## config.mk

```make
export PLATFORM = asap7
export DESIGN_NAME = sqrt_result_display
export DESIGN_NICKNAME = d
export VERILOG_FILES = /design/src/rtl/sqrt_disp_pkg.sv /design/src/rtl/seg7_decoder.sv /design/src/rtl/sqrt_result_display.sv
export SDC_FILE = /design/constraint.sdc
export NUM_CORES = 1
export LEC_CHECK = 0
export ABC_AREA = 1
export BUFFER_PORTS_ARGS = -buffer_cell BUFx4_ASAP7_75t_R
export CORE_MARGIN = 1.5
export CORE_UTILIZATION = 40
export CORNER = BC
export DETAILED_ROUTE_END_ITERATION = 7
export HOLD_SLACK_MARGIN = 15.0
export PLACE_DENSITY_LB_ADDON = 0.05
export SLEW_MARGIN = 0
export SYNTH_ARGS = -nofsm -noshare
export SYNTH_HDL_FRONTEND = slang
export SYNTH_HIERARCHICAL = 1
export SYNTH_MINIMUM_KEEP_SIZE = 0
export SYNTH_SLANG_ARGS = --single-unit
```

## constraint.sdc

```tcl
# times in ps, capacitances in fF
create_clock -name clk -period 235 [get_ports clk]
set_input_delay 47 -clock clk [delete_from_list [all_inputs] [get_ports clk]]
set_output_delay 47 -clock clk [all_outputs]
set_load 1 [all_outputs]
```

## src/rtl/sqrt_disp_pkg.sv

```systemverilog
// Shared types and constants for the square-root result display stage:
// FSM encoding, digit width and active-low seven-segment codes {g,f,e,d,c,b,a}.
package sqrt_disp_pkg;

  typedef enum logic [1:0] {
    IDLE    = 2'b00,
    CONVERT = 2'b01,
    SHOW    = 2'b10
  } state_t;

  localparam int DIGIT_W = 4;

  localparam logic [6:0] SEG_BLANK = 7'h7F;
  localparam logic [6:0] SEG_0     = 7'h40;
  localparam logic [6:0] SEG_1     = 7'h79;
  localparam logic [6:0] SEG_2     = 7'h24;
  localparam logic [6:0] SEG_3     = 7'h30;
  localparam logic [6:0] SEG_4     = 7'h19;
  localparam logic [6:0] SEG_5     = 7'h12;
  localparam logic [6:0] SEG_6     = 7'h02;
  localparam logic [6:0] SEG_7     = 7'h78;
  localparam logic [6:0] SEG_8     = 7'h00;
  localparam logic [6:0] SEG_9     = 7'h10;

endpackage

```

## src/rtl/seg7_decoder.sv

```systemverilog
// Combinational BCD nibble to active-low seven-segment pattern {g,f,e,d,c,b,a}.
// Codes above 9 cannot come out of the converter and decode to blank.
module seg7_decoder
  import sqrt_disp_pkg::*;
(
  input  logic [DIGIT_W-1:0] nibble,
  output logic [6:0]         seg_n
);

  always_comb begin
    seg_n = SEG_BLANK;
    case (nibble)
      4'd0:    seg_n = SEG_0;
      4'd1:    seg_n = SEG_1;
      4'd2:    seg_n = SEG_2;
      4'd3:    seg_n = SEG_3;
      4'd4:    seg_n = SEG_4;
      4'd5:    seg_n = SEG_5;
      4'd6:    seg_n = SEG_6;
      4'd7:    seg_n = SEG_7;
      4'd8:    seg_n = SEG_8;
      4'd9:    seg_n = SEG_9;
      default: seg_n = SEG_BLANK;
    endcase
  end

endmodule

```

## src/rtl/sqrt_result_display.sv

```systemverilog
// Captures the square-root result, converts it to BCD with shift-add-3 and multiplexes it
// onto an active-low seven-segment display. Optional macro: LEADING_ZERO_BLANK_EN.
module sqrt_result_display
  import sqrt_disp_pkg::*;
#(
  parameter int DATA_W     = 8,
  parameter int NUM_DIGITS = 4,
  parameter int REFRESH_W  = 17
) (
  input  logic                    clk,
  input  logic                    clr_n,
  input  logic                    load,
  input  logic [DATA_W-1:0]       result,
  output logic                    busy,
  output logic                    bcd_valid,
  output logic [4*NUM_DIGITS-1:0] bcd,
  output logic [NUM_DIGITS-1:0]   an,
  output logic [6:0]              seg,
  output logic                    dp,
  output logic [1:0]              state_dbg
);

  localparam int SCR_W = DIGIT_W * NUM_DIGITS;
  localparam int CNT_W = $clog2(DATA_W + 1);
  localparam int IDX_W = (NUM_DIGITS > 1) ? $clog2(NUM_DIGITS) : 1;
  localparam logic [CNT_W-1:0] CNT_INIT = CNT_W'(DATA_W);
  localparam logic [IDX_W-1:0] IDX_LAST = IDX_W'(NUM_DIGITS - 1);

  state_t               state, state_nxt;
  logic [DATA_W-1:0]    shift_reg;
  logic [SCR_W-1:0]     scratch, scratch_adj;
  logic [CNT_W-1:0]     cnt;
  logic [REFRESH_W-1:0] refresh;
  logic [IDX_W-1:0]     digit_idx;
  logic [DIGIT_W-1:0]   cur_nibble;
  logic [NUM_DIGITS-1:0] lit, an_nxt;
  logic [6:0]           seg_dec, seg_nxt;
  logic                 capture;

  // load is a one-cycle strobe with no ready: it is accepted in IDLE or SHOW and
  // silently dropped while a conversion is in flight.
  assign capture   = load && (state != CONVERT);
  assign busy      = (state == CONVERT) && (cnt != '0);
  assign dp        = 1'b1;
  assign state_dbg = state;

  always_comb begin
    state_nxt = state;
    case (state)
      IDLE:    if (load) state_nxt = CONVERT;
      CONVERT: if (cnt == '0) state_nxt = SHOW;
      SHOW:    if (load) state_nxt = CONVERT;
      default: state_nxt = IDLE;
    endcase
  end

  always_comb begin
    scratch_adj = scratch;
    for (int i = 0; i < NUM_DIGITS; i++) begin
      if (scratch[i*DIGIT_W +: DIGIT_W] >= 4'd5)
        scratch_adj[i*DIGIT_W +: DIGIT_W] = scratch[i*DIGIT_W +: DIGIT_W] + 4'd3;
    end
  end

  // The cycle with cnt==0 is the hand-off: busy has dropped, scratch is copied out.
  always_ff @(posedge clk) begin
    if (!clr_n) begin
      state     <= IDLE;
      shift_reg <= '0;
      scratch   <= '0;
      cnt       <= '0;
      bcd       <= '0;
      bcd_valid <= 1'b0;
    end else begin
      state <= state_nxt;
      if (capture) begin
        shift_reg <= result;
        scratch   <= '0;
        cnt       <= CNT_INIT;
        bcd_valid <= 1'b0;
      end else if (state == CONVERT) begin
        if (cnt != '0) begin
          {scratch, shift_reg} <= {scratch_adj, shift_reg} << 1;
          cnt                  <= cnt - 1'b1;
        end else begin
          bcd       <= scratch;
          bcd_valid <= 1'b1;
        end
      end
    end
  end

`ifdef LEADING_ZERO_BLANK_EN
  always_comb begin
    logic seen;
    seen   = 1'b0;
    lit    = '0;
    lit[0] = 1'b1;
    for (int i = NUM_DIGITS - 1; i > 0; i--) begin
      if (bcd[i*DIGIT_W +: DIGIT_W] != '0) seen = 1'b1;
      lit[i] = seen;
    end
  end
`else
  assign lit = '1;
`endif

  always_comb begin
    cur_nibble = '0;
    an_nxt     = '1;
    for (int i = 0; i < NUM_DIGITS; i++) begin
      if (digit_idx == IDX_W'(i)) begin
        cur_nibble = bcd[i*DIGIT_W +: DIGIT_W];
        if (lit[i]) an_nxt[i] = 1'b0;
      end
    end
    seg_nxt = (an_nxt == '1) ? SEG_BLANK : seg_dec;
  end

  seg7_decoder u_dec (
    .nibble (cur_nibble),
    .seg_n  (seg_dec)
  );

  always_ff @(posedge clk) begin
    if (!clr_n) begin
      refresh   <= '0;
      digit_idx <= '0;
      an        <= '1;
      seg       <= SEG_BLANK;
    end else if (state == IDLE) begin
      an  <= '1;
      seg <= SEG_BLANK;
    end else begin
      refresh <= refresh + 1'b1;
      if (refresh == '1)
        digit_idx <= (digit_idx == IDX_LAST) ? '0 : digit_idx + 1'b1;
      an  <= an_nxt;
      seg <= seg_nxt;
    end
  end

endmodule

```

Yosys cells after proc, flatten, opt, wreduce, memory -nomap -nowiden
Memories as Yosys holds them, arrays and structs flattened. A register that Yosys moved wholly into a read port is not among the register bits.
Index checks and enable logic that the tools add are counted.
{"block": "op_classes", "n_lt_le_gt_ge": 4, "eq_ne": 10, "add_sub_neg": 7, "reduce_logical": 18, "n_mux": 22, "n_bitwise": 4}
{"cell": "2-to-1 mux 4 bit", "count": 10}
{"cell": "2-to-1 mux 8 bit", "count": 3}
{"cell": "adder 17 x 1 -> 17 bit, second input constant", "count": 1}
{"cell": "== test 17 bit, second input constant", "count": 1}
{"cell": "greater-or-equal comparator 4 x 3 -> 1 bit, second input constant", "count": 4}
{"cell": "adder 4 x 2 -> 4 bit, second input constant", "count": 3}
{"cell": "AND reduction 2 bit", "count": 5}
{"cell": "== test 2 bit, second input constant", "count": 3}
{"cell": "2-to-1 mux 2 bit", "count": 3}
{"cell": "OR reduction 2 bit", "count": 3}
{"cell": "== test 2 x 1 -> 1 bit, second input constant", "count": 2}
{"cell": "== test 4 bit, second input constant", "count": 1}
{"cell": "logical NOT 2 bit", "count": 2}
{"cell": "logical NOT 4 bit", "count": 1}
{"cell": "2-to-1 mux 1 bit", "count": 4}
{"cell": "inequality test 2 x 1 -> 1 bit, second input constant", "count": 2}
{"cell": "inverter 1 bit", "count": 4}
{"cell": "case mux 2 bit (2 select lines)", "count": 1}
{"cell": "nonzero test 2 bit", "count": 2}
{"cell": "nonzero test 4 bit", "count": 1}
{"cell": "subtractor 4 x 1 -> 4 bit, second input constant", "count": 1}
{"cell": "adder 3 x 2 -> 3 bit, second input constant", "count": 1}
{"cell": "2-to-1 mux 3 bit", "count": 1}
{"cell": "AND reduction 3 bit", "count": 1}
{"cell": "4 further kinds", "count": 5}
{"block": "word_totals", "register_bits": 70, "out_inout_bits": 32, "in_bits": 11, "memories": 1, "rom_bits": 112, "word_cells": 76}
{"name": "(name not given)", "depth": 16, "width": 7, "read_ports": 1, "rd_ports_with_merged_regs": 1, "wr": 0, "line_no": "seg7_decoder.sv:12", "rtl": "case (nibble)"}

Depth between registers and ports, before layout
Gate-level depths: netlist of the first run.
{"block": "logic_depth", "depth_word": 5, "ltp_mapped": 12, "mapped_depth_nobuf": 12}

By module
The synthesis of the first run kept the hierarchy.
{"mod": "sqrt_result_display", "cells_each": 431, "area_per_inst_um2": 54.471, "seq_area_each_um2": 22.453, "n_inst": 1}
{"mod": "seg7_decoder", "cells_each": 25, "area_per_inst_um2": 2.683, "seq_area_each_um2": 0.000, "n_inst": 1}

Least setup slack after synthesis of the first run
OpenSTA, ideal clock, no wires.
{"block": "synth_timing", "path_type": "reg2reg", "start": "reg digit_idx[0]", "end": "reg seg[1]", "required_ps": 220.2, "setup_slack_ps": 4.8, "synth_period_minus_slack_ps": 230.2, "setup_time_ps": 14.8, "arrival_time_ps": 215.4, "n_path_buf": 0, "stages_incl_launch_ff": 13, "path_cell_list": "DFFHQNx1 > INVx1 > NAND2x1 > INVx1 > AO21x1 > OA22x2 > INVx2 > NAND2x1 > AOI21x1 > INVx1 > NAND2x2 > INVx1 > NAND2x1"}
{"block": "synth_between", "elab_chain_cells": 5, "word_cells_on_any_way": 14, "cone_classes": "eq/ne (4); mux (8); reduce/logical (2)"}
{"element": "start, declared", "line_no": "sqrt_result_display.sv:34", "rtl": "logic [IDX_W-1:0] digit_idx;"}
{"element": "start signal, assigned", "line_no": "sqrt_result_display.sv:137", "rtl": "digit_idx <= (digit_idx == IDX_LAST) ? '0 : digit_idx + 1'b1;"}
{"element": "logical NOT 2 bit", "line_no": "sqrt_result_display.sv:112", "rtl": "if (digit_idx == IDX_W'(i)) begin"}
{"element": "2-to-1 mux 4 bit (3 in a row)", "line_no": "sqrt_result_display.sv:112"}
{"element": "2-to-1 mux 4 bit (*)", "line_no": "sqrt_result_display.sv:112"}
{"element": "net cur_nibble[0]", "line_no": "sqrt_result_display.sv:35", "rtl": "logic [DIGIT_W-1:0] cur_nibble;"}
{"element": "end, declared", "line_no": "sqrt_result_display.sv:18", "rtl": "output logic [6:0] seg,"}
The timed path passes the listed nets; every way through them passes the cells marked *.
A chain may end at the register's enable or synchronous reset.

Worst setup path in the final report of the first run
{"block": "layout_timing", "start": "reg state[0], in the netlist state_dbg[0]", "end": "out busy"}
{"block": "layout_between", "elab_chain_cells": 2}
{"element": "start, declared", "line_no": "sqrt_result_display.sv:29", "rtl": "state_t state, state_nxt;"}
{"element": "start signal, assigned", "line_no": "sqrt_result_display.sv:75", "rtl": "state <= state_nxt;"}
{"element": "== test 2 x 1 -> 1 bit", "line_no": "sqrt_result_display.sv:43", "rtl": "assign busy = (state == CONVERT) && (cnt != '0);"}
{"element": "logical AND 1 bit", "line_no": "sqrt_result_display.sv:43"}
{"element": "end, declared", "line_no": "sqrt_result_display.sv:14", "rtl": "output logic busy,"}
Every way passes these cells.

==> results of run 1 <==
-- per-layer routing --
layer | wire (um) | GRT usage | up-vias | share of wire
M4 | 49 | 0.0224 | 33 | 0.051
M1 | - | - | 1547 | -
M7 | 0 | 0 | - | 0
M3 | 449 | 0.104 | 103 | 0.47
M6 | 0 | 0 | 0 | 0
M2 | 432 | 0.130 | 1813 | 0.45
M5 | 23 | 0.0144 | 0 | 0.024
-- cells in the mapped netlist --
master,n,area [um2]
TIEHIx1,1,0.0437
DFFHQNx1,77,22.5
INVx4,2,0.175
OA21x2,22,2.25
NAND2x2,8,1.17
OA211x2,1,0.117
INVx2,3,0.175
NAND3x2,1,0.292
AO21x1,49,4.29
OA22x2,4,0.583
AND2x2,8,0.700
NOR3x1,1,0.160
AND3x2,4,0.408
AOI21x1,42,4.90
NOR2x1,24,2.10
BUFx2,5,0.365
AOI211x1,1,0.175
INVx5,2,0.204
BUFx3,2,0.175
BUFx12f,1,0.262
OR4x1,2,0.204
AND2x4,2,0.292
AND3x1,12,1.05
XOR2x2,8,1.28
INVx3,1,0.0729
NAND2x1,53,4.64
OAI21x1,15,1.75
NOR2x2,5,0.729
BUFx6f,6,0.875
BUFx4f,2,0.233
AO22x1,4,0.525
OR2x2,1,0.0875
NAND3x1,3,0.481
INVx1,80,3.50
AO21x2,2,0.204
XNOR2x2,1,0.160
OR3x1,1,0.0875
-- power groups by stage --
stage / Clock, uW / Sequential (uW) / Combinational [uW]
after global routing: 361 / 546 / 209
after CTS: 347 / 545 / 198
after detailed placement: 0 / 564 / 194
after floorplan: 0 / 562 / 156
after global placement: 0 / 564 / 194
final: 339 / 545 / 197
-- final timing paths --
path	startpoint	to	slack, ps	cells after the start
setup / recovery	state_dbg[0]	busy	13	5
hold / removal	result[0]	shift_reg[0]	20	3
setup reg to reg	digit_idx[1]	seg[1]	18	12
hold reg to reg	shift_reg[7]	scratch[0]	35	1
-- through the flow --
stage | power (uW) | util | hold WS (ps) | cells
2_1_floorplan | 718 | - | 35.1 | 456
4_1_cts | 1090 | 0.468 | 17.5 | 596
5_1_grt | 1120 | 0.471 | 16.4 | 600
3_5_place_dp | 758 | 0.453 | 36.0 | 576
3_3_place_gp | 757 | 0.453 | 36.0 | 576
6_report | 1080 | 0.471 | 19.5 | 600
-- critical path, stage by stage, from the launching register on --
cell	delay (ps)
DFFHQNx2	49
INVx4	9
NAND2x2	11
AO21x1	26
INVx5	11
BUFx4	19
-- final cells by class --
type	count	area, um2
Clock buffer	15	1.72
Tie cell	1	0.0437
Inverter	88	4.14
Tap cell	86	2.51
Fill cell	758	73.3
Sequential cell	77	22.5
Timing Repair Buffer	59	5.76
Multi-Input combinational cell	274	28.6
-- what timing repair did --
action | in CTS | in global routing
gates resized for setup | 2 | 2
setup endpoints to repair | 1 | 6
setup buffers | 5 | 4
cloned | 0 | 0
-- logic make-up after synthesis --
logic type             after synthesis  synth area share
AO/OA/AOI/OAI                      140             0.259
XOR/XNOR                             9            0.0253
buffers and inverters              104             0.106
flip-flops                          77             0.393
other                                1          0.000765
AND/OR/NAND/NOR                    125             0.217
==> summary.md, run 1 <==
| Metric | Value |
|---|---|
| Largest net degree at the start of global routing | 31 |
| Drt drc | 0 |
| PD cells | roughly 17000 nW/um2 |
| Avg WL per Cell | 1.59 um |
| Unique cell type count in the Yosys netlist | 37 |
| RSZ-0062 raised after global routing | false |
| DR pass1 iterations | 3 |
| Vias per cell | 5.83 |
| Die Wd | 15.0 um |
| Final Hold Fails | 0 |
| Largest registers | refresh: 17 flops, bcd: 16 flops, scratch: 16 flops |
| Root Buffer Master | BUFx4 |
| Critical Path RT | 188 ps |
| Die H | ~15 um |
| Flop and latch count out of synthesis | 77 |
| Total GRT Usage | 0.0553 |
| Final wirelength | ~950 um |
| GP Congestion | roughly 0.50 |
| CP Launch Type | flop |
| Max rail drop VDD | 5.86 mV |
| Antenna diodes | 0 |
| PortBufs | between 40 and 50 |
| Tmin final | 222 ps |
| Hold Path Class | primary input to flop |
| Syn-to-layout area delta | 14.2% |
| CTS tree | built |
| Nature of the critical path endpoint | output pin |
| Crit Path Class | flop to output pin |
| Max Slew Vio Count | 0 |
| Clock share of power | 0.313 |
| Sequential share of the synthesized area | 0.393 |
| Dpl ws | 2.05 ps |
| Max FFs per register | 17 |
| Grt ovf | 0 |
| Most flops, register | refresh |
| Row count | 43 |
| P_int | around 800 uW |
| Crit path DAT | 175 ps |
| Final setup violating endpoints | 0 |
| Sequential fraction of design power | 0.504 |
| Most common cell after layout, fill and taps aside | INVx1 |
| CTS Sinks | 77 |
| Ports | 43 |
| Switch Pwr | 283 uW |
| Iteration-0 DRC Markers | 55 |
| Cell count after synthesis | about 460 |
| Die area | 224 um2 |
| Vias | ~3500 |
| Most frequent cells in the layout | 79 x INVx1, 75 x DFFHQNx1, 53 x NAND2x1, 50 x BUFx4, 48 x AO21x1 |
| Post-synthesis instance area | 57.2 um2 |
| Post-CTS Hold Fix Bufs | 0 |
| Final setup margin | 12.9 ps |
| Max_cap viols | 0 |
| LEAKAGE | 0.0418 uW |
| Setup TNS | 0 ps |
| Skew final | 3.04 ps |
| Vias in the first global route | 3440 |
| Worst-Margin Slew | ~70 ps |
| Outcome | completed |
| Peak fanout along the critical path | 8 |
| Dpl hpwl | roughly 700 um |
| Max Root-Sink Buffers | 2 |
| Combinational power share | 0.182 |
| Slew HR | 0.782 |
| Post-route cell area | 65.3 um2 |
| Yosys warns | 33 |
| Clk slew on worst S/H paths | ~18 ps |
| Routed Antenna Nets | 0 |
| Syn_nets | 467 |
| Share of post-route cells with drive strength above 1 | 0.298 |
| Core Box Area | 139 um2 |
| Worst skew pair latency | 47 ps |
| H-tree Lvls | 3 |
| FMAX | 4500 MHz |
| Global-route wire length before repair | 1.64 mm |
| Nets | 521 |
| Starting Density | 0.413 |
| Avg Cell Area, Syn | around 0.13 um2 |
| Sw frac | 0.262 |
| Placement Cell Area | about 63 um2 |
| Inserted Clock Buffers | 9 |
| Period utilisation layout | 0.945 |
Power figures use the tool's default switching activity.
==> inputs of run 2 (changes only) <==
clock period = 270 ps   (was 235 ps; I/O delays follow)
==> run 2 against run 1 <==
Effect of this change:
- critical path depth unchanged
- cell area down 1.6%
- sequential power down 13%
- critical endpoint unchanged
- flip-flop and latch count unchanged
- hold slack better by 6.9 ps
- routed wire length down 1.9%
- critical path type unchanged
==> summary.md, run 2 (same netlist as run 1, synthesis figures left out) <==
| Metric | Value |
|---|---|
| Final wirelength | 936 um |
| Most frequent cells in the layout | 80 x INVx1, 77 x DFFHQNx1, 53 x NAND2x1, 50 x BUFx4, 49 x AO21x1 |
| Tot Pwr | 925 uW |
| Most flops, register | refresh |
| CTS tree | built |
| LEAKAGE | 0.0404 uW |
| Core Box Area | 139 um2 |
| Hold depth | 3 |
| Final setup violating endpoints | 0 |
| PD cells | 14400 nW/um2 |
| FMAX | ~4200 MHz |
| CP cell instances | INVx4 > NAND2x2 > AO21x1 > INVx5 > BUFx4 |
| Worst-Margin Slew | 71.0 ps |
| Total GRT Usage | 0.0538 |
| Reg-to-Reg Start | digit_idx[1] |
| Post-CTS Repair Setup Buffers | 0 |
| Post-route cell area | 64.3 um2 |
| Die H | 15.0 um |
| Period utilisation layout | 0.874 |
| Vias | approximately 3500 |
| Worst skew pair latency | 48 ps |
| Starting Density | 0.413 |
| Worst path slowest cell | DFFHQNx1 |
| Worst Path Buf+Inv | 3 |
| GP Congestion | between 0.4 and 0.5 |
| Vias in the first global route | 3341 |
| Top Family by Delay on Critical Path | flip-flops |
| Vias per cell | 5.93 |
| Nets | 510 |
| Avg WL per Cell | ~1.6 um |
| Root Buffer Master | BUFx4 |
| Slew HR | 0.778 |
| Die Wd | around 15 um |
| Placement Cell Area | 62.6 um2 |
| Iteration-0 DRC Markers | 63 |
| Largest net degree at the start of global routing | 31 |
| Grt ovf | 0 |
| Post-CTS Hold Fix Bufs | 0 |
| Max rail drop VDD | approximately 5.7 mV |
| Worst Hold End | shift_reg[0] |
| Peak fanout along the critical path | 5 |
| RSZ-0062 raised after global routing | false |
| Max Root-Sink Buffers | 2 |
| Antenna diodes | 0 |
| Max FFs per register | 17 |
| CTS Sinks | 77 |
| Largest registers | refresh: 17 flops, bcd: 16 flops, scratch: 16 flops |
| Capturing point of the worst reg2reg path | seg[1] |
| CP Launch Type | flop |
| Flop-to-flop setup slack | 36 ps |
| Die area | ~220 um2 |
| Most common cell after layout, fill and taps aside | INVx1 |
| Tmin final | 236 ps |
| Global-route wire length before repair | 1.58 mm |
| Hold Path Class | primary input to flop |
| Crit Path Class | flop to output pin |
| Hold Crit Start | result[0] |
| Row count | between 40 and 50 |
| Final Hold Fails | 0 |
| DR pass1 iterations | 2 |
| Inserted Clock Buffers | 9 |
| Worst hold margin | 26.4 ps |
| Post-cts sizing count | 0 |
| Routed Antenna Nets | 0 |
| Slowest stage delay, CP | 55 ps |
| Outcome | completed |
| Clk slew on worst S/H paths | 18 ps |
| Skew final | 2.66 ps |
| PortBufs | 41 |
| Max_cap viols | 0 |
| Dpl hpwl | 717 um |
| Critical Path RT | about 220 ps |
| Max Slew Vio Count | 0 |
| Crit path DAT | 182 ps |
| Setup TNS | 0 ps |
| Share of post-route cells with drive strength above 1 | 0.274 |
| Reg2reg path depth | 10 |
| Drt drc | 0 |
| H-tree Lvls | 3 |
| Nature of the critical path endpoint | output pin |
| Syn-to-layout area delta | 12.4% |
| Ports | 43 |
==> run 2: cell types whose count changed in the layout (fill, tap and decap cells not counted), moves of 2 or more <==
cell,previous run,this run
BUFx4f,1,3
BUFx3,18,6
DFFHQNx2,2,0
DFFHQNx1,75,77
==> run 2: worst max path at each step <==
stage,end,slack [ps],startpoint,depth (start not counted)
global placement,seg[3],37,digit_idx[1],10
floorplan,seg[1],40,digit_idx[0],12
detailed placement,seg[3],32,digit_idx[0],10
finish,busy,34,state_dbg[0],5
global route,busy,25,state_dbg[0],5
CTS,busy,31,state_dbg[0],5
==> run 2: layout make-up <==
cell class / instances / area, um2
clock buffers: 15 / 1.65
inverters: 88 / 4.13
well taps: 86 / 2.51
multi-input cells: 274 / 28.6
tie cells: 1 / 0.0437
fillers: 735 / 74.3
flip-flops and latches: 77 / 22.5
repair buffers: 48 / 4.86
==> run 2: stage by stage <==
step / instances / utilization / setup WS, ps
global placement: 574 / 0.452 / 36.8
CTS: 589 / 0.464 / 31.2
global route: 589 / 0.464 / 25.3
finish: 589 / 0.464 / 34.0
floorplan: 456 / - / 39.8
detailed placement: 574 / 0.452 / 32.2
==> run 2: layer usage <==
metal / up-vias / routed length, um / track usage
M7: - / 0 / 0
M6: 0 / 0 / 0
M5: 0 / 23 / 0.0144
M4: 31 / 47 / 0.0218
M3: 110 / 436 / 0.100
M2: 1824 / 429 / 0.127
M1: 1525 / - / -
==> run 2: power by group <==
part / internal (uW) / leakage (uW) / switching (uW)
clock network: 140 / 0.00126 / 144
registers: 459 / 0.0122 / 16.2
logic: 79.6 / 0.0269 / 86.1
==> run 2: worst min-delay path: stages <==
cell     delay, ps
BUFx4           16
NAND2x1          9
AOI21x1          8
